===== src/rtl/pkg_entrada_dados.sv =====
// rtl/pkg_entrada_dados.sv - State encodings and defaults for the input-capture unit
package pkg_entrada_dados;

    typedef logic [1:0] estado_t;

    localparam estado_t OCIOSO         = 2'b00;
    localparam estado_t ESPERA_PRESSAO = 2'b01;
    localparam estado_t ESPERA_SOLTURA = 2'b10;
    localparam estado_t CONCLUIDO      = 2'b11;

    localparam int DEBOUNCE_PADRAO = 50000;

endpackage


===== src/rtl/filtro_botao.sv =====
// rtl/filtro_botao.sv - Pushbutton synchronizer and debounce filter with edge pulses
module filtro_botao
    import pkg_entrada_dados::*;
#(
    parameter int DEBOUNCE_CICLOS = DEBOUNCE_PADRAO
) (
    input  logic clock,
    input  logic reset_n,
    input  logic botao,
    output logic botao_limpo,
    output logic borda_subida,
    output logic borda_descida
);

    localparam int LARGURA_CONT = $clog2(DEBOUNCE_CICLOS + 1);
    localparam logic [LARGURA_CONT-1:0] ULTIMO = LARGURA_CONT'(DEBOUNCE_CICLOS - 1);

    logic                    sinc_1;
    logic                    sinc_2;
    logic [LARGURA_CONT-1:0] contador;
    logic                    troca;

    // The pulse is combinational so the FSM moves on the same edge the level toggles.
    assign troca         = (sinc_2 != botao_limpo) && (contador == ULTIMO);
    assign borda_subida  = troca && sinc_2;
    assign borda_descida = troca && !sinc_2;

    always_ff @(posedge clock or negedge reset_n) begin
        if (!reset_n) begin
            sinc_1      <= 1'b0;
            sinc_2      <= 1'b0;
            botao_limpo <= 1'b0;
            contador    <= '0;
        end else begin
            sinc_1 <= botao;
            sinc_2 <= sinc_1;
            if ((sinc_2 == botao_limpo) || troca) begin
                contador <= '0;
            end else begin
                contador <= contador + 1'b1;
            end
            if (troca) begin
                botao_limpo <= sinc_2;
            end
        end
    end

endmodule


===== src/rtl/unidade_entrada_dados.sv =====
// rtl/unidade_entrada_dados.sv - Stalls an input instruction until a confirmed switch capture
module unidade_entrada_dados
    import pkg_entrada_dados::*;
#(
    parameter int LARGURA_CHAVES  = 16,
    parameter int DEBOUNCE_CICLOS = DEBOUNCE_PADRAO
) (
    input  logic                      clock,
    input  logic                      reset_n,
    input  logic [LARGURA_CHAVES-1:0] chaves,
    input  logic                      botao_confirma,
    input  logic                      ctrl_entrada,
    output logic [31:0]               entrada_dados,
    output logic                      pausa,
    output logic                      dado_valido
);

    logic [LARGURA_CHAVES-1:0] chaves_1;
    logic [LARGURA_CHAVES-1:0] chaves_2;
    logic [LARGURA_CHAVES-1:0] captura;
    estado_t                   estado;
    estado_t                   proximo;
    logic                      carrega;
    logic                      botao_limpo;
    logic                      borda_subida;
    logic                      borda_descida;
    logic                      nivel_unused;

    filtro_botao #(
        .DEBOUNCE_CICLOS(DEBOUNCE_CICLOS)
    ) u_filtro_botao (
        .clock        (clock),
        .reset_n      (reset_n),
        .botao        (botao_confirma),
        .botao_limpo  (botao_limpo),
        .borda_subida (borda_subida),
        .borda_descida(borda_descida)
    );

    // Only the edges drive the FSM; the steady level is not needed here.
    assign nivel_unused = botao_limpo;

    always_comb begin
        proximo = estado;
        carrega = 1'b0;
        case (estado)
            OCIOSO: begin
                if (ctrl_entrada) proximo = ESPERA_PRESSAO;
            end
            ESPERA_PRESSAO: begin
                if (borda_subida) begin
                    proximo = ESPERA_SOLTURA;
                    carrega = 1'b1;
                end else if (!ctrl_entrada) begin
                    proximo = OCIOSO;
                end
            end
            ESPERA_SOLTURA: begin
                if (borda_descida) proximo = CONCLUIDO;
            end
            default: proximo = OCIOSO;
        endcase
    end

    always_ff @(posedge clock or negedge reset_n) begin
        if (!reset_n) begin
            chaves_1 <= '0;
            chaves_2 <= '0;
            captura  <= '0;
            estado   <= OCIOSO;
        end else begin
            chaves_1 <= chaves;
            chaves_2 <= chaves_1;
            estado   <= proximo;
            if (carrega) captura <= chaves_2;
        end
    end

    assign entrada_dados = 32'(captura);
    assign pausa         = ((estado == OCIOSO) && ctrl_entrada)
                         || (estado == ESPERA_PRESSAO) || (estado == ESPERA_SOLTURA);
    assign dado_valido   = (estado == CONCLUIDO);

endmodule


===== config.mk =====
export PLATFORM = asap7
export DESIGN_NAME = unidade_entrada_dados
export DESIGN_NICKNAME = d
export VERILOG_FILES = /design/src/rtl/pkg_entrada_dados.sv /design/src/rtl/filtro_botao.sv /design/src/rtl/unidade_entrada_dados.sv
export SDC_FILE = /design/constraint.sdc
export NUM_CORES = 1
export LEC_CHECK = 0
export BUFFER_PORTS_ARGS = -buffer_cell BUFx2_ASAP7_75t_R
export CAP_MARGIN = 20
export CELL_PAD_IN_SITES_DETAIL_PLACEMENT = 0
export CELL_PAD_IN_SITES_GLOBAL_PLACEMENT = 1
export CORE_MARGIN = 2.5
export CORE_UTILIZATION = 41
export CORNER = TC
export DETAILED_ROUTE_END_ITERATION = 7
export GPL_TIMING_DRIVEN = 0
export PLACE_DENSITY = 0.85
export SYNTH_ARGS = -nofsm -noshare
export SYNTH_HDL_FRONTEND = slang
export SYNTH_SLANG_ARGS = --single-unit

===== constraint.sdc =====
# times in ps, capacitances in fF
create_clock -name clock -period 278 [get_ports clock]
set_input_delay 13.9 -clock clock [delete_from_list [all_inputs] [get_ports clock]]
set_output_delay 13.9 -clock clock [all_outputs]
set_load 2 [all_outputs]

===== asap7_excerpts/config.mk =====
# Some lines of asap7/config.mk
# The design's config.mk overrides what is set with ?=.
export DONT_USE_CELLS          = *x1p*_ASAP7* *xp*_ASAP7*
export DONT_USE_CELLS          += SDF* ICG*
export MIN_ROUTING_LAYER       ?= M2
export MIN_CLK_ROUTING_LAYER   ?= M4
export MAX_ROUTING_LAYER       ?= M7

===== asap7_excerpts/tech.lef =====
# Some lines of asap7/lef/asap7_tech_1x_201209.lef
LAYER M2
  TYPE ROUTING ;
  DIRECTION HORIZONTAL ;
  WIDTH 0.018 ;
  PITCH 0.045 0.036 ;
END M2
LAYER M3
  TYPE ROUTING ;
  DIRECTION VERTICAL ;
  PITCH 0.036 ;
  WIDTH 0.018 ;
END M3
LAYER M4
  TYPE ROUTING ;
  DIRECTION HORIZONTAL ;
  PITCH 0.048 ;
  WIDTH 0.024 ;
END M4
LAYER M5
  TYPE ROUTING ;
  DIRECTION VERTICAL ;
  PITCH 0.048 ;
  WIDTH 0.024 ;
END M5
LAYER M6
  TYPE ROUTING ;
  DIRECTION HORIZONTAL ;
  PITCH 0.064 ;
  WIDTH 0.032 ;
END M6
LAYER M7
  TYPE ROUTING ;
  DIRECTION VERTICAL ;
  PITCH 0.064 ;
  WIDTH 0.032 ;
  TYPE ROUTING ;
  DIRECTION VERTICAL ;
END M7
# Some lines of asap7/lef/asap7sc7p5t_28_R_1x_220121a.lef
SITE asap7sc7p5t
  CLASS CORE ;
  SIZE 0.054 BY 0.270 ;
END asap7sc7p5t

===== asap7_excerpts/setRC.tcl =====
# Some lines of asap7/setRC.tcl
# Resistance in kohm and capacitance in fF, per um of wire. Final timing uses extracted values instead.
set_layer_rc -layer M2 -resistance 4.62311E-02 -capacitance 1.84542E-01
set_layer_rc -layer M3 -resistance 3.63251E-02 -capacitance 1.53955E-01
set_layer_rc -layer M4 -resistance 2.03083E-02 -capacitance 1.89434E-01
set_layer_rc -layer M5 -resistance 1.93005E-02 -capacitance 1.71593E-01
set_layer_rc -layer M6 -resistance 1.18619E-02 -capacitance 1.76146E-01
set_layer_rc -layer M7 -resistance 1.25311E-02 -capacitance 1.47030E-01
set_wire_rc -signal -resistance 3.23151E-02 -capacitance 1.73323E-01
set_wire_rc -clock -resistance 5.13971E-02 -capacitance 1.44549E-01

===== asap7_excerpts/cells.lib =====
/* An excerpt, not the whole library; the values are those that the flow read. It holds, for a
   selection of cell families, the type with the most total area after synthesis of run 1. It also
   covers part of the worst setup path after synthesis of run 1. Some of that path's arcs have their
   delay table, with only the index points near the path's slews and loads. Further tables are
   examples, with their first few index points only. All files have the units and conditions of the
   first. Other cells, attributes and tables are omitted. */
/* asap7/lib/NLDM/asap7sc7p5t_INVBUF_RVT_TT_nldm_220122.lib.gz */
library (asap7sc7p5t_INVBUF_RVT_TT_nldm_211120) {
  delay_model : table_lookup;
  capacitive_load_unit (1,ff);
  leakage_power_unit : "1pW";
  time_unit : "1ps";
  voltage_unit : "1V";
  input_threshold_pct_fall : 50;
  input_threshold_pct_rise : 50;
  nom_temperature : 25;
  nom_voltage : 0.7;
  output_threshold_pct_fall : 50;
  output_threshold_pct_rise : 50;
  slew_lower_threshold_pct_fall : 10;
  slew_lower_threshold_pct_rise : 10;
  slew_upper_threshold_pct_fall : 90;
  slew_upper_threshold_pct_rise : 90;
  operating_conditions (PVT_0P7V_25C) {
    process : 1;
    temperature : 25;
    voltage : 0.7;
  }
  lu_table_template (delay_template_7x7_x1) {
    variable_1 : input_net_transition;
    variable_2 : total_output_net_capacitance;
  }
  cell (BUFx3_ASAP7_75t_R) {
    area : 0.08748;
    pin (Y) {
      direction : output;
      function : "A";
      timing () {
        related_pin : "A";
        timing_sense : positive_unate;
        timing_type : combinational;
        cell_rise (delay_template_7x7_x1) {
          index_1 ("20, 40");
          index_2 ("5.76, 11.52");
          values ( \
            "26.961, 34.7612", \
            "32.3295, 40.228" \
          );
        }
      }
    }
    pin (A) {
      direction : input;
      capacitance : 0.62959;
    }
  }
  cell (INVx1_ASAP7_75t_R) {
    area : 0.04374;
    leakage_power () {
      value : 51.1588;
    }
    pin (Y) {
      direction : output;
      function : "!A";
    }
    pin (A) {
      direction : input;
      capacitance : 0.619928;
    }
  }
}
/* asap7/lib/NLDM/asap7sc7p5t_OA_RVT_TT_nldm_211120.lib.gz */
library (asap7sc7p5t_OA_RVT_TT_nldm_211120) {
  lu_table_template (delay_template_7x7_x1) {
    variable_1 : input_net_transition;
    variable_2 : total_output_net_capacitance;
  }
  cell (OA21x2_ASAP7_75t_R) {
    area : 0.10206;
    leakage_power () {
      value : 177.822;
    }
    pin (Y) {
      direction : output;
      function : "(A1 * B) + (A2 * B)";
      timing () {
        related_pin : "A2";
        timing_sense : positive_unate;
        timing_type : combinational;
        cell_rise (delay_template_7x7_x1) {
          index_1 ("20, 40");
          index_2 ("1.44, 2.88");
          values ( \
            "25.0815, 28.7889", \
            "30.4579, 34.2161" \
          );
        }
      }
    }
    pin (A1) {
      direction : input;
      capacitance : 0.554684;
    }
    pin (A2) {
      direction : input;
      capacitance : 0.584891;
    }
    pin (B) {
      direction : input;
      capacitance : 0.572654;
    }
  }
}
/* asap7/lib/NLDM/asap7sc7p5t_SEQ_RVT_TT_nldm_220123.lib */
library (asap7sc7p5t_SEQ_RVT_TT_nldm_220123) {
  lu_table_template (delay_template_7x7) {
    variable_1 : input_net_transition;
    variable_2 : total_output_net_capacitance;
  }
  power_lut_template (passive_power_template_7x1) {
    variable_1 : input_transition_time;
  }
  cell (DFFASRHQNx1_ASAP7_75t_R) {
    area : 0.37908;
    leakage_power () {
      value : 288.555;
    }
    pin (QN) {
      direction : output;
      function : "IQN";
      timing () {
        related_pin : "CLK";
        timing_sense : non_unate;
        timing_type : rising_edge;
        cell_fall (delay_template_7x7) {
          index_1 ("5, 10");
          index_2 ("1.44, 2.88, 5.76");
          values ( \
            "58.133, 67.2161, 80.6453", \
            "59.8579, 68.9454, 82.3745" \
          );
        }
      }
    }
    pin (CLK) {
      direction : input;
      capacitance : 0.462899;
      internal_power () {
        when : "(!D * !RESETN * !SETN * !QN)";
        rise_power (passive_power_template_7x1) {
          index_1 ("5, 10");
          values ( \
            "0.267014, 0.264108" \
          );
        }
      }
    }
    pin (D) {
      direction : input;
      capacitance : 0.561679;
    }
    pin (RESETN) {
      direction : input;
      capacitance : 0.73979;
    }
    pin (SETN) {
      direction : input;
      capacitance : 1.07945;
    }
    ff (IQN,IQNN) {
      clear : "!SETN";
      clocked_on : "CLK";
      next_state : "!D";
      preset : "!RESETN";
    }
  }
}
/* asap7/lib/NLDM/asap7sc7p5t_SIMPLE_RVT_TT_nldm_211120.lib.gz */
library (asap7sc7p5t_SIMPLE_RVT_TT_nldm_211120) {
  lu_table_template (delay_template_7x7_x1) {
    variable_1 : input_net_transition;
    variable_2 : total_output_net_capacitance;
  }
  cell (OR4x1_ASAP7_75t_R) {
    area : 0.10206;
    leakage_power () {
      value : 88.8269;
    }
    pin (Y) {
      direction : output;
      function : "(A) + (B) + (C) + (D)";
    }
    pin (A) {
      direction : input;
      capacitance : 0.596175;
    }
    pin (B) {
      direction : input;
      capacitance : 0.551855;
    }
    pin (C) {
      direction : input;
      capacitance : 0.547777;
    }
    pin (D) {
      direction : input;
      capacitance : 0.567232;
    }
  }
  cell (OR5x2_ASAP7_75t_R) {
    area : 0.13122;
    pin (Y) {
      direction : output;
      function : "(A) + (B) + (C) + (D) + (E)";
      timing () {
        related_pin : "E";
        timing_sense : positive_unate;
        timing_type : combinational;
        cell_fall (delay_template_7x7_x1) {
          index_1 ("20, 40");
          index_2 ("1.44, 2.88, 5.76");
          values ( \
            "58.7407, 63.9458, 72.0557", \
            "61.9192, 67.1286, 75.253" \
          );
        }
      }
    }
    pin (A) {
      direction : input;
      capacitance : 0.517105;
    }
    pin (B) {
      direction : input;
      capacitance : 0.469478;
    }
    pin (C) {
      direction : input;
      capacitance : 0.467634;
    }
    pin (D) {
      direction : input;
      capacitance : 0.469152;
    }
    pin (E) {
      direction : input;
      capacitance : 0.506193;
    }
  }
}

### Word level (Yosys, flattened, before mapping)

Index checks and enable logic that the tools add are counted.

* register bits: 69
* input bits: 20
* output and inout bits: 34

* $add $sub $neg: 1
* equality and inequality tests: 9
* muxes and demuxes: 8
* reduce and logical (&&, ||, !) cells: 10

Operators with widths (count)
* $add 16x1->16 const B: 1
* $eq 16x16->1 const B: 1
* $mux 16: 1
* $mux 2: 4
* $pmux 2 s3: 1
* $eq 2x2->1 const B: 2
* $logic_and 1x1->1: 4
* $ne 2x2->1 const B: 2
* $logic_or 1x1->1: 3
* $ne 3x3->1 const B: 1
* $reduce_and 3->1: 1
* $eq 2x1->1 const B: 1
* $logic_not 2->1: 1
* $mux 1: 2
* $eq 1x1->1: 1
* $logic_not 1->1: 1
* $ne 1x1->1: 1

### Longest topological paths before layout

Gate-level depths: netlist of run 1.

* depth after elaboration: 5
* mapped depth: 6
* depth with buffers taken out: 4

### By module

From an unflattened synthesis of run 1, not the netlist that was laid out.

* cell total of the unflattened synthesis: 238
* area, all modules: 40.751 µm²

By module, submodules not included
* unidade_entrada_dados: instances 1, cells each 150, area each 26.900 µm²
* filtro_botao: instances 1, cells each 88, area each 13.851 µm²

### Worst setup path after synthesis of run 1

No wires, ideal clock.

* path kind: flip-flop to flip-flop
* start: register u_filtro_botao.contador[0]
* end: register captura[10]
* library setup time: 18.8 ps
* arrival: 269.5 ps
* required time: 259.2 ps
* slack: -10.3 ps
* stages on the path, launching flop included: 6
* path through: DFFASRHQNx1 OR4x1 OR5x2 NOR3x2 BUFx3 OA21x2

* cells in the longest elaborated chain, start to end: 5

Ends and longest elaborated chain
* from (decl): line filtro_botao.sv:20 `logic [LARGURA_CONT-1:0] contador;`
* from (signal assigned): line filtro_botao.sv:40 `contador <= contador + 1'b1;`
* $eq 16x16->1: line filtro_botao.sv:24 `assign troca = (sinc_2 != botao_limpo) && (contador == ULTIMO);`
* $logic_and 1x1->1: line filtro_botao.sv:24
* $logic_and 1x1->1: line filtro_botao.sv:25 `assign borda_subida = troca && sinc_2;`
* $mux 1: line unidade_entrada_dados.sv:51 `if (borda_subida) begin`
* $mux 1: line unidade_entrada_dados.sv:46 `case (estado)`
* to (signal assigned): line unidade_entrada_dados.sv:75 `if (carrega) captura <= chaves_2;`
* to (decl): line unidade_entrada_dados.sv:20 `logic [LARGURA_CHAVES-1:0] captura;`

Every way passes these cells.
A chain may end at the register's enable or synchronous reset.

### Final worst setup path of run 1

* start: register u_filtro_botao.sinc_2
* end: register captura[11]

* cells in the longest elaborated chain, start to end: 5

Ends and longest elaborated chain
* from (decl): line filtro_botao.sv:19 `logic sinc_2;`
* from (signal assigned): line filtro_botao.sv:36 `sinc_2 <= sinc_1;`
* $ne 1x1->1: line filtro_botao.sv:24
* $logic_and 1x1->1: line filtro_botao.sv:24
* $logic_and 1x1->1 (*): line filtro_botao.sv:25
* $mux 1 (*): line unidade_entrada_dados.sv:51
* $mux 1 (*): line unidade_entrada_dados.sv:46

Mark *: on every way between the ends. The rest lies on a longest branch, timed or not.

### Use of the excerpt's cells after synthesis of run 1

Cells by type
* DFFASRHQNx1: count 69, area 26.157 µm²
* INVx1: count 54, area 2.362 µm²
* OA21x2: count 19, area 1.939 µm²
* OR4x1: count 19, area 1.939 µm²
* BUFx3: count 3, area 0.262 µm²
* OR5x2: count 1, area 0.131 µm²
* other types (21): count 89, area 8.661 µm²
* all cells: count 254, area 41.451 µm²

### Slew, load and delay along the worst setup path after synthesis of run 1

No wires, ideal clock.

* path kind: flip-flop to flip-flop
* launch clock arrival: 0.0 ps

Arc by arc
* DFFASRHQNx1: arc CLK->QN, transitions rise->fall, input slew 0.0 ps, fanout 6, load 4.01 fF, arc delay 70.8 ps, output arrival 70.8 ps
* OR4x1: arc D->Y, transitions fall->fall, input slew 45.4 ps, fanout 3, load 2.04 fF, arc delay 50.4 ps, output arrival 121.2 ps
* OR5x2: arc E->Y, transitions fall->fall, input slew 23.4 ps, fanout 4, load 5.04 fF, arc delay 70.6 ps, output arrival 191.8 ps
* NOR3x2: arc A->Y, transitions fall->rise, input slew 33.5 ps, fanout 8, load 4.70 fF, arc delay 23.9 ps, output arrival 215.6 ps
* BUFx3: arc A->Y, transitions rise->rise, input slew 33.2 ps, fanout 10, load 5.84 fF, arc delay 30.6 ps, output arrival 246.3 ps
* OA21x2: arc A2->Y, transitions rise->rise, input slew 21.7 ps, fanout 1, load 0.56 fF, arc delay 23.3 ps, output arrival 269.5 ps

* arrival: 269.5 ps
* required time: 259.2 ps
* slack: -10.3 ps

==> impl_metrics.env, run 1 <==
export IMPL_fmax_ghz=3.474
export IMPL_syn_inst=254
export IMPL_period_needed_ps=287.8
export IMPL_fin_hold_ws_ps=11.21
export IMPL_grt_pass1_vias=2825
export IMPL_power_density_nw_per_um2=7622
export IMPL_min_period_over_period_pct=103.5
export IMPL_drt_initial_drc_count=51
export IMPL_yosysWarnings=1
export IMPL_cts_sinks=69
export IMPL_drive_above_1_share_pct=43.22
export IMPL_wl_per_cell_microns=1.557
export IMPL_drt_vias_per_instance=5.358
export IMPL_seq_area_frac_synth_pct=63.10
export IMPL_p_leak_nw=44.39
export IMPL_start_util_pct=42.69
export IMPL_yosysTopAreaCell="DFFASRHQNx1"
export IMPL_drcViolationCount=0
export IMPL_arrival_ps=348
export IMPL_vias=2952
export IMPL_synthTopCellsByCount="69 x DFFASRHQNx1, 54 x INVx1, 23 x BUFx2, 19 x OA21x2, 19 x OR4x1"
export IMPL_worst_pin_slew_ps=62.25
export IMPL_slew_violations=0
export IMPL_grt_pass1_wl_mm=1.322
export IMPL_ys_ff_latch=69
export IMPL_violations="negative setup slack"
export IMPL_syn_to_final_growth_pct=43.47
export IMPL_grt_ovfl_total=0
export IMPL_gp_congestion=0.5392
export IMPL_setup_viol=30
export IMPL_fillCellCount=476
export IMPL_peakVddDrop_uv=2503
export IMPL_fin_skew_ps=6.494
export IMPL_finalPower_w=0.0004533
export IMPL_antenna_left=0
export IMPL_diodes=0
export IMPL_drt_first_pass_iters=4
export IMPL_path_class="flip-flop to flip-flop"
export IMPL_start_kind="flip-flop"
export IMPL_required_ps=338
export IMPL_syn_area_sq_um=41.45
export IMPL_cts_buffer_depth=2
export IMPL_yosys_cell_count_top_type="DFFASRHQNx1"
export IMPL_relSlewSlack_pct=80.55
export IMPL_outcome="complete, but fails checks"
export IMPL_avgSynthCellArea_sq_um=0.1632
export IMPL_critPathMaxFanout=10
export IMPL_tritoncts="done"
export IMPL_portBuffers=37
export IMPL_dominantRegCellSynth="DFFASRHQNx1"
export IMPL_drv_cap=0
export IMPL_grt_max_degree=70
export IMPL_core_sq_um=97.10
export IMPL_die_x_microns=15.05
export IMPL_wirelength_microns=858
export IMPL_finalHoldViolCount=0
export IMPL_dieArea_sq_um=226.6
export IMPL_grt_total_usage_pct=4.538
export IMPL_chipHeight_microns=15.05
export IMPL_post_place_ws_ps=-21.60
export IMPL_endpoint_kind="flip-flop"
export IMPL_hpwl_microns=538.6
export IMPL_rsz0062_at_grt="true"
export IMPL_yosysUniqueCellTypes=27
export IMPL_setup_tns_ps=-165.0
export IMPL_numCtsBuffers=9
export IMPL_root_buffer="BUFx2"
export IMPL_setup_slack_ps=-9.829
export IMPL_io_pins=54
export IMPL_hold_path_class="primary input to async pin"
export IMPL_clk_pin_slew_ps=37
export IMPL_async_flop_share_pct=100.0
export IMPL_num_rows=36
export IMPL_nets=494
export IMPL_htree_levels=3
export IMPL_clock_latency_ps=64
export IMPL_synth_top_area_share_pct=63.10
export IMPL_yosys_top_cells_area="DFFASRHQNx1 63%, INVx1 5.7%, OA21x2 4.7%"
[metal layers]
layer  global-route usage [%]  wire (microns)  vias up
M7                          0               0        -
M6                          0               0        0
M5                      1.827              37        0
M4                      3.055             108       37
M3                      9.685             449      167
M2                      7.607             262     1611
M1                          -               -     1137
[worst max-delay path: stages, from the launching register on]
cell and delay (ps):
DFFASRHQNx1 63, BUFx2 34, XNOR2x1 25, OR5x1 60
BUFx3 39, OR4x1 42, OA21x2 20
[power breakdown]
group	internal (W)	total, W	switching, W
sequential	0.000203	0.000207	0.00000365
combinational	0.0000329	0.0000648	0.0000319
clock	0.0000730	0.000181	0.000108
[cells by family (layout without fill, tap and decap cells)]
group,count (synthesis),count (layout),share of synthesized area (%)
buffers and inverters,81,223,10.73
DFF,69,69,63.10
and+or+nand+nor,65,65,15.65
AOI/OAI and AO/OA,30,30,7.562
xor gates and xnor gates,7,7,2.744
other,2,85,0.2110
[layout by cell type (no fill, tap or decap), types with 6 or more instances in the layout]
cell and n:
BUFx2 138, INVx1 54, AND2x4 6, TIELOx1 16
OAI21x1 6, TIEHIx1 69, OR3x1 10, OR4x1 19
AND3x1 10, DFFASRHQNx1 69, BUFx6f 8, NAND2x1 6
OA21x2 19, BUFx3 15
[metrics by stage]
stage / util, % / std cells / cell area, sq um
after global placement: 51.56 / 446 / 50.07
after detailed placement: 51.56 / 446 / 50.07
after CTS: 59.34 / 537 / 57.62
after global routing: 61.25 / 551 / 59.47
final: 61.25 / 551 / 59.47
after floorplan: - / 337 / 45.27
[worst paths after layout]
check | start | end | slack [ps] | cells after the start
max in group asynchronous | reset_n | u_filtro_botao.sinc_2$_DFF_PN0_ | 229 | 5
setup / recovery | u_filtro_botao.sinc_2$_DFF_PN0_ | captura[11]$_DFFE_PN0P_ | -10 | 6
setup reg to reg | u_filtro_botao.sinc_2$_DFF_PN0_ | captura[11]$_DFFE_PN0P_ | -10 | 6
hold / removal | reset_n | u_filtro_botao.contador[7]$_DFF_PN0_ | 11 | 5
hold reg to reg | chaves_1[4]$_DFF_PN0_ | chaves_2[4]$_DFF_PN0_ | 39 | 1
min in group clock | chaves[1] | chaves_1[1]$_DFF_PN0_ | 12 | 5
[layout make-up]
class | count | area [sq um] | share of cell area (%)
repair buffers | 127 | 10.16 | 17.09
clock inverters | 4 | 0.3499 | 0.5884
plain buffers | 26 | 2.289 | 3.849
tie cells | 85 | 3.718 | 6.252
flip-flops and latches | 69 | 26.16 | 43.98
clock buffers | 12 | 1.137 | 1.912
well taps | 72 | 2.100 | 3.530
inverters | 54 | 2.362 | 3.972
multi-input cells | 102 | 11.20 | 18.83
[registers in the layout (all words and copies together), names as in the netlist]
name                        flops
u_filtro_botao.sinc_1           1
estado                          2
chaves_1                       16
u_filtro_botao.contador        16
u_filtro_botao.sinc_2           1
captura                        16
u_filtro_botao.botao_limpo      1
chaves_2                       16
[what timing repair did]
| item | 4_1_cts | 5_1_grt |
|---|---|---|
| endpoints found under the hold margin | 17 | 69 |
| pin swaps | 12 | 8 |
| setup buffers | 7 | 8 |
| endpoints found under the setup margin | 30 | 34 |
| gates resized for setup | 9 | 4 |
| hold buffers | 68 | 4 |
| cloned | 1 | 0 |
Power figures use the tool's default switching activity.
==> run 2: changes to the inputs <==
clock period = 259 ps   (was 278 ps; I/O delays follow)
==> run 2 against run 1 <==
  * The run still ends with negative setup slack unresolved
  * Flip-flop and latch count unchanged
  * Worst hold slack got worse by 0.56 ps
  * Sequential power increased by 7%
  * Cell count increased by 1.1%
  * Power increased by 8.9%
  * Combinational power increased by 4.5%
  * Non-clock buffer count increased by 6
  * Register-to-register slack got worse by 12 ps
  * Core utilization increased by 0.65 points
  * Critical path type unchanged
  * Critical endpoint is now captura[12]$_DFFE_PN0P_
  * Largest power group unchanged
==> impl_metrics.env, run 2 (synthesis results as in run 1) <==
export IMPL_outcome="complete, but fails checks"
export IMPL_violations="negative setup slack"
export IMPL_slew_violations=0
export IMPL_syn_to_final_growth_pct=44.99
export IMPL_setup_slack_ps=-21.75
export IMPL_multi_input_area_sq_um=11.15
export IMPL_path_class="flip-flop to flip-flop"
export IMPL_dpl_cell_count=446
export IMPL_grt_pass1_vias=2762
export IMPL_start_util_pct=42.69
export IMPL_tritoncts="done"
export IMPL_min_period_over_period_pct=108.4
export IMPL_grt_max_degree=70
export IMPL_clock_latency_ps=64
export IMPL_start_kind="flip-flop"
export IMPL_path_cells="OR4x1, OR5x2, NOR3x2, BUFx6f, OA21x2"
export IMPL_root_buffer="BUFx2"
export IMPL_core_sq_um=97.10
export IMPL_crit_slowest_cell="DFFASRHQNx1"
export IMPL_dr_wl_m3_microns=445
export IMPL_p_seq_share_pct=45.0
export IMPL_chipHeight_microns=15.05
export IMPL_route_m4_wl_microns=109
export IMPL_swShare_pct=31.34
export IMPL_finalHoldViolCount=0
export IMPL_rsz0062_at_grt="true"
export IMPL_numCtsBuffers=9
export IMPL_power_density_nw_per_um2=8215
export IMPL_grt_ovfl_total=0
export IMPL_fmax_ghz=3.562
export IMPL_antenna_left=0
export IMPL_nets=500
export IMPL_drcViolationCount=0
export IMPL_grt_pass1_wl_mm=1.321
export IMPL_relSlewSlack_pct=66.58
export IMPL_required_ps=305
export IMPL_drt_vias_per_instance=5.232
export IMPL_cellInternalPower_w=0.0003389
export IMPL_wirelength_microns=847
export IMPL_pwr_share_comb_pct=13.7
export IMPL_cts_sinks=69
export IMPL_regArea_sq_um=26.16
export IMPL_finalPower_w=0.0004937
export IMPL_wl_per_cell_microns=1.521
export IMPL_fillCellCount=463
export IMPL_htree_levels=3
export IMPL_drt_initial_drc_count=84
export IMPL_p_clk_share_pct=41.3
export IMPL_fin_skew_ps=6.245
export IMPL_period_needed_ps=280.7
export IMPL_drv_cap=0
export IMPL_setup_viol=30
export IMPL_peakVddDrop_uv=2280
export IMPL_arrival_ps=327
export IMPL_crit_path_max_incr_delay_ps=73
export IMPL_mostFrequentLayoutCells="137 x BUFx2, 69 x DFFASRHQNx1, 69 x TIEHIx1, 54 x INVx1"
export IMPL_cts_buffer_depth=2
export IMPL_p_leak_nw=46.24
export IMPL_gp_congestion=0.5476
export IMPL_hold_path_class="primary input to flip-flop"
export IMPL_diodes=0
export IMPL_drive_above_1_share_pct=44.12
export IMPL_switchingPower_w=0.0001547
export IMPL_dieArea_sq_um=226.6
export IMPL_num_rows=36
export IMPL_grt_total_usage_pct=4.489
export IMPL_critPathMaxFanout=5
export IMPL_die_x_microns=15.05
export IMPL_final_common_cell="BUFx2"
export IMPL_worst_pin_slew_ps=107.0
export IMPL_vias=2914
export IMPL_io_pins=54
export IMPL_wl_m2_microns=261
export IMPL_drt_first_pass_iters=4
export IMPL_clk_pin_slew_ps=38
export IMPL_endpoint_kind="flip-flop"
export IMPL_fin_cells=557
export IMPL_hpwl_microns=541
export IMPL_portBuffers=37
export IMPL_fin_hold_ws_ps=10.65
run 2: cell types whose count changed in the layout (fill, tap and decap cells not counted), moves of 2 or more:
cell and change:
BUFx6f +3, BUFx3 +3, BUFx12f +2, BUFx16f -2
run 2: power by group through the flow:
stage,clock (W),sequential (W),combinational (W)
final,0.000204,0.000222,0.0000677
after global routing,0.000214,0.000222,0.0000721
after CTS,0.000204,0.000222,0.0000621
after detailed placement,0,0.000231,0.0000399
after global placement,0,0.000230,0.0000394
after floorplan,0,0.000230,0.0000276
run 2: critical path, delay by kind of cell (launching register included):
kind | cells | cell delay (ps)
and+or+nand+nor | 3 | 141
DFF | 1 | 73
buffers and inverters | 1 | 25
AOI/OAI and AO/OA | 1 | 21
run 2: metrics by stage:
step | worst slack (ps) | area (sq um) | TNS, ps | utilization (%)
global route | -25.46 | 60.10 | -659.9 | 61.89
finish | -21.75 | 60.10 | -525.5 | 61.89
detailed placement | -39.54 | 50.34 | -1022 | 51.85
CTS | -19.54 | 58.57 | -460.5 | 60.32
floorplan | -19.49 | 45.55 | -486.4 | -
global placement | -37.81 | 50.34 | -959.3 | 51.85
run 2: per-layer routing:
metal	global-route usage, %	part of all wire (%)
M2	7.939	31
M7	0	0
M4	3.142	13
M6	0	0
M3	9.514	53
M5	1.300	3.7
run 2: area by class of cell:
type	instances	share of cell area, %
sequential	69	43.52
multi-input combinational	102	18.56
tap	72	3.493
inverter	54	3.930
tie	85	6.186
buffer	26	4.027
timing repair buffer	133	17.66
clock inverter	4	0.5580
clock buffer	12	2.062
run 2: final timing paths:
check                                                     start                         endpoint  slack, ps  depth (start not counted)
min in group asynchronous                               reset_n           chaves_2[15]$_DFF_PN0_         20                          6
setup / recovery           u_filtro_botao.contador[1]$_DFF_PN0_          captura[12]$_DFFE_PN0P_        -22                          5
setup reg to reg           u_filtro_botao.contador[1]$_DFF_PN0_          captura[12]$_DFFE_PN0P_        -22                          5
hold reg to reg                 u_filtro_botao.sinc_1$_DFF_PN0_  u_filtro_botao.sinc_2$_DFF_PN0_         41                          1
hold / removal                                       chaves[10]           chaves_1[10]$_DFF_PN0_         11                          5
max in group asynchronous                               reset_n  u_filtro_botao.sinc_1$_DFF_PN0_        183                          7
run 2: timing repair:
| item | CTS | global route |
|---|---|---|
| pin swaps | 8 | 5 |
| gates cloned | 1 | 2 |
| resized for setup | 13 | 7 |
| hold buffers | 68 | 5 |
| endpoints found under the hold margin | 17 | 25 |
| endpoints found under the setup margin | 34 | 32 |
| setup buffers | 15 | 3 |
==> run 3: changes to the inputs <==
CORE_UTILIZATION = 42   (was 41)
PLACE_DENSITY = 0.87   (was 0.85)
SKIP_LAST_GASP = 1   (was unset)
SYNTH_HIERARCHICAL = 1   (was unset)
SYNTH_MINIMUM_KEEP_SIZE = 0   (was unset)
==> run 3 against run 2 <==
  * The flow still finishes with violations (negative setup slack)
  * Count of clock-buffer cells in the layout fell by 2
  * Core utilization grew 1.6 points
  * Largest power group unchanged
  * Combinational power is 9.7% lower
==> impl_metrics.env, run 3 <==
export IMPL_drt_initial_drc_count=99
export IMPL_peakVddDrop_uv=2569
export IMPL_path_cells="OR3x1, OR4x1, NOR3x1, AND3x1, BUFx6f, INVx3, OR3x1, BUFx6f, BUFx6f, AOI21x1"
export IMPL_antenna_left=0
export IMPL_io_pins=54
export IMPL_cp_startpoint="u_filtro_botao/contador[2]$_DFF_PN0_"
export IMPL_yosysWarnings=33
export IMPL_worst_path_buf_inv=4
export IMPL_path_class="flip-flop to flip-flop"
export IMPL_drive_above_1_share_pct=40.94
export IMPL_hpwl_microns=522
export IMPL_mostFrequentLayoutCells="139 x BUFx2, 69 x DFFASRHQNx1, 69 x TIEHIx1, 39 x INVx1, 19 x BUFx3"
export IMPL_vias=2814
export IMPL_gp_congestion=0.5474
export IMPL_yosys_top_cells_area="DFFASRHQNx1 64%, AOI21x1 4.6%, INVx1 4.2%"
export IMPL_fmax_ghz=3.024
export IMPL_grt_pass1_wl_mm=1.230
export IMPL_outcome="complete, but fails checks"
export IMPL_required_ps=307
export IMPL_rsz0062_at_grt="true"
export IMPL_relSlewSlack_pct=78.80
export IMPL_dominantRegCellSynth="DFFASRHQNx1"
export IMPL_finalHoldViolCount=0
export IMPL_die_x_microns=14.85
export IMPL_endpoint_kind="flip-flop"
export IMPL_nets=484
export IMPL_clk_pin_slew_ps=38
export IMPL_diodes=0
export IMPL_worst_pin_slew_ps=67.85
export IMPL_wirelength_microns=782
export IMPL_syn_inst=238
export IMPL_yosysUniqueCellTypes=27
export IMPL_cts_sinks=69
export IMPL_numCtsBuffers=9
export IMPL_num_rows=35
export IMPL_async_flop_share_pct=100.0
export IMPL_cpMostUsedCell="BUFx6f"
export IMPL_synthTopCellsByCount="69 x DFFASRHQNx1, 39 x INVx1, 20 x BUFx2, 16 x AND4x1, 16 x AOI21x1"
export IMPL_crit_family="simple AND/OR/NAND/NOR gates"
export IMPL_period_needed_ps=330.7
export IMPL_syn_area_sq_um=40.75
export IMPL_final_common_cell="BUFx2"
export IMPL_cts_buffer_depth=2
export IMPL_dpl_cell_count=427
export IMPL_tritoncts="done"
export IMPL_setup_tns_ps=-1225
export IMPL_chipHeight_microns=14.85
export IMPL_grt_ovfl_total=0
export IMPL_grt_total_usage_pct=4.290
export IMPL_core_sq_um=92.36
export IMPL_drv_cap=0
export IMPL_setup_viol=19
export IMPL_drt_vias_per_instance=5.221
export IMPL_yosysTopAreaCell="DFFASRHQNx1"
export IMPL_start_kind="flip-flop"
export IMPL_slew_violations=0
export IMPL_setup_slack_ps=-71.66
export IMPL_arrival_ps=379
export IMPL_hp_start="chaves[6]"
export IMPL_power_density_nw_per_um2=7910
export IMPL_crit_slowest_cell="DFFASRHQNx1"
export IMPL_hold_path_class="primary input to flip-flop"
export IMPL_start_util_pct=44.12
export IMPL_top_layer_used="M5"
export IMPL_fin_skew_ps=6.743
export IMPL_synth_top_area_share_pct=64.19
export IMPL_drt_first_pass_iters=3
export IMPL_syn_to_final_growth_pct=43.90
export IMPL_htree_levels=3
export IMPL_crit_path_max_incr_delay_ps=72
export IMPL_grt_pass1_vias=2557
export IMPL_dieArea_sq_um=220.5
export IMPL_grt_max_degree=70
export IMPL_violations="negative setup slack"
export IMPL_fin_hold_ws_ps=7.439
export IMPL_clock_latency_ps=66
export IMPL_fin_cells=539
export IMPL_portBuffers=37
export IMPL_wl_per_cell_microns=1.451
export IMPL_root_buffer="BUFx2"
export IMPL_rr_startpoint="u_filtro_botao/contador[2]$_DFF_PN0_"
export IMPL_critPathMaxFanout=5
export IMPL_seq_area_frac_synth_pct=64.19
export IMPL_drcViolationCount=0
export IMPL_yosys_cell_count_top_type="DFFASRHQNx1"
export IMPL_dr_wl_m3_microns=372
export IMPL_wl_m2_microns=288
export IMPL_avgSynthCellArea_sq_um=0.1712
export IMPL_min_period_over_period_pct=127.7
export IMPL_p_leak_nw=44.22
export IMPL_route_m4_wl_microns=85
export IMPL_ys_ff_latch=69
## run 3: changes by cell type after synthesis, moves of 4 or more
cell / delta
AND2x2: -5
AND3x1: +4
AND4x1: +16
AOI21x1: +15
INVx1: -15
NAND2x1: +5
OA21x2: -17
OR4x1: -11
## run 3: stage by stage
step | setup WS, ps | util [%] | area (sq um) | power (W)
detailed placement | -99.11 | 53.13 | 49.08 | 0.0002649
global route | -80.21 | 63.49 | 58.64 | 0.0004809
global placement | -94.16 | 53.13 | 49.08 | 0.0002643
floorplan | -81.38 | - | 44.34 | 0.0002522
finish | -71.66 | 63.49 | 58.64 | 0.0004639
CTS | -76.92 | 61.53 | 56.83 | 0.0004593
## run 3: power by group
part | switching, W | internal, W
logic | 0.0000306 | 0.0000305
clock network | 0.000121 | 0.0000602
registers | 0.00000340 | 0.000218
## run 3: layout make-up
class                           instances  area (sq um)
Buffer                                 26         2.333
Multi-Input combinational cell         99         10.29
Tap cell                               70         2.041
Clock inverter                          6        0.7582
Fill cell                             465         33.72
Timing Repair Buffer                  133         10.67
Clock buffer                           10        0.8311
Inverter                               41         1.837
Tie cell                               85         3.718
Sequential cell                        69         26.16
## run 3: timing repair
item | CTS | global route
setup buffers | 10 | 9
hold buffers | 69 | 4
endpoints found under the setup margin | 21 | 30
resized for setup | 2 | 2
hold endpoints to repair | 18 | 55
pin swaps | 5 | 3
cloned | 1 | 1
## run 3: metal layers
metal	track usage [%]	vias up
M1	-	1125
M7	0	-
M3	7.980	157
M5	1.833	0
M2	8.812	1500
M4	2.500	32
M6	0	0
## run 3: kinds of logic after synthesis
kind of cell | Yosys count | synth area share, %
other | 3 | 0.3220
buffers and inverters | 67 | 10.23
xor gates and xnor gates | 3 | 1.216
and+or+nand+nor | 69 | 16.14
AOI/OAI and AO/OA | 27 | 7.907
DFF | 69 | 64.19
## run 3: final timing paths
check | end | slack, ps | depth (start not counted)
hold reg to reg | chaves_2[8]$_DFF_PN0_ | 38 | 1
setup reg to reg | captura[8]$_DFFE_PN0P_ | -72 | 10
setup / recovery | captura[8]$_DFFE_PN0P_ | -72 | 10
hold / removal | chaves_1[6]$_DFF_PN0_ | 7 | 5
min in group asynchronous | chaves_2[10]$_DFF_PN0_ | 9 | 5
max in group asynchronous | chaves_2[4]$_DFF_PN0_ | 203 | 5
## run 3: tightest hold or removal path, stage by stage
cell   delay, ps
BUFx2         15
BUFx2         17
BUFx2         17
BUFx2         17
BUFx2         17
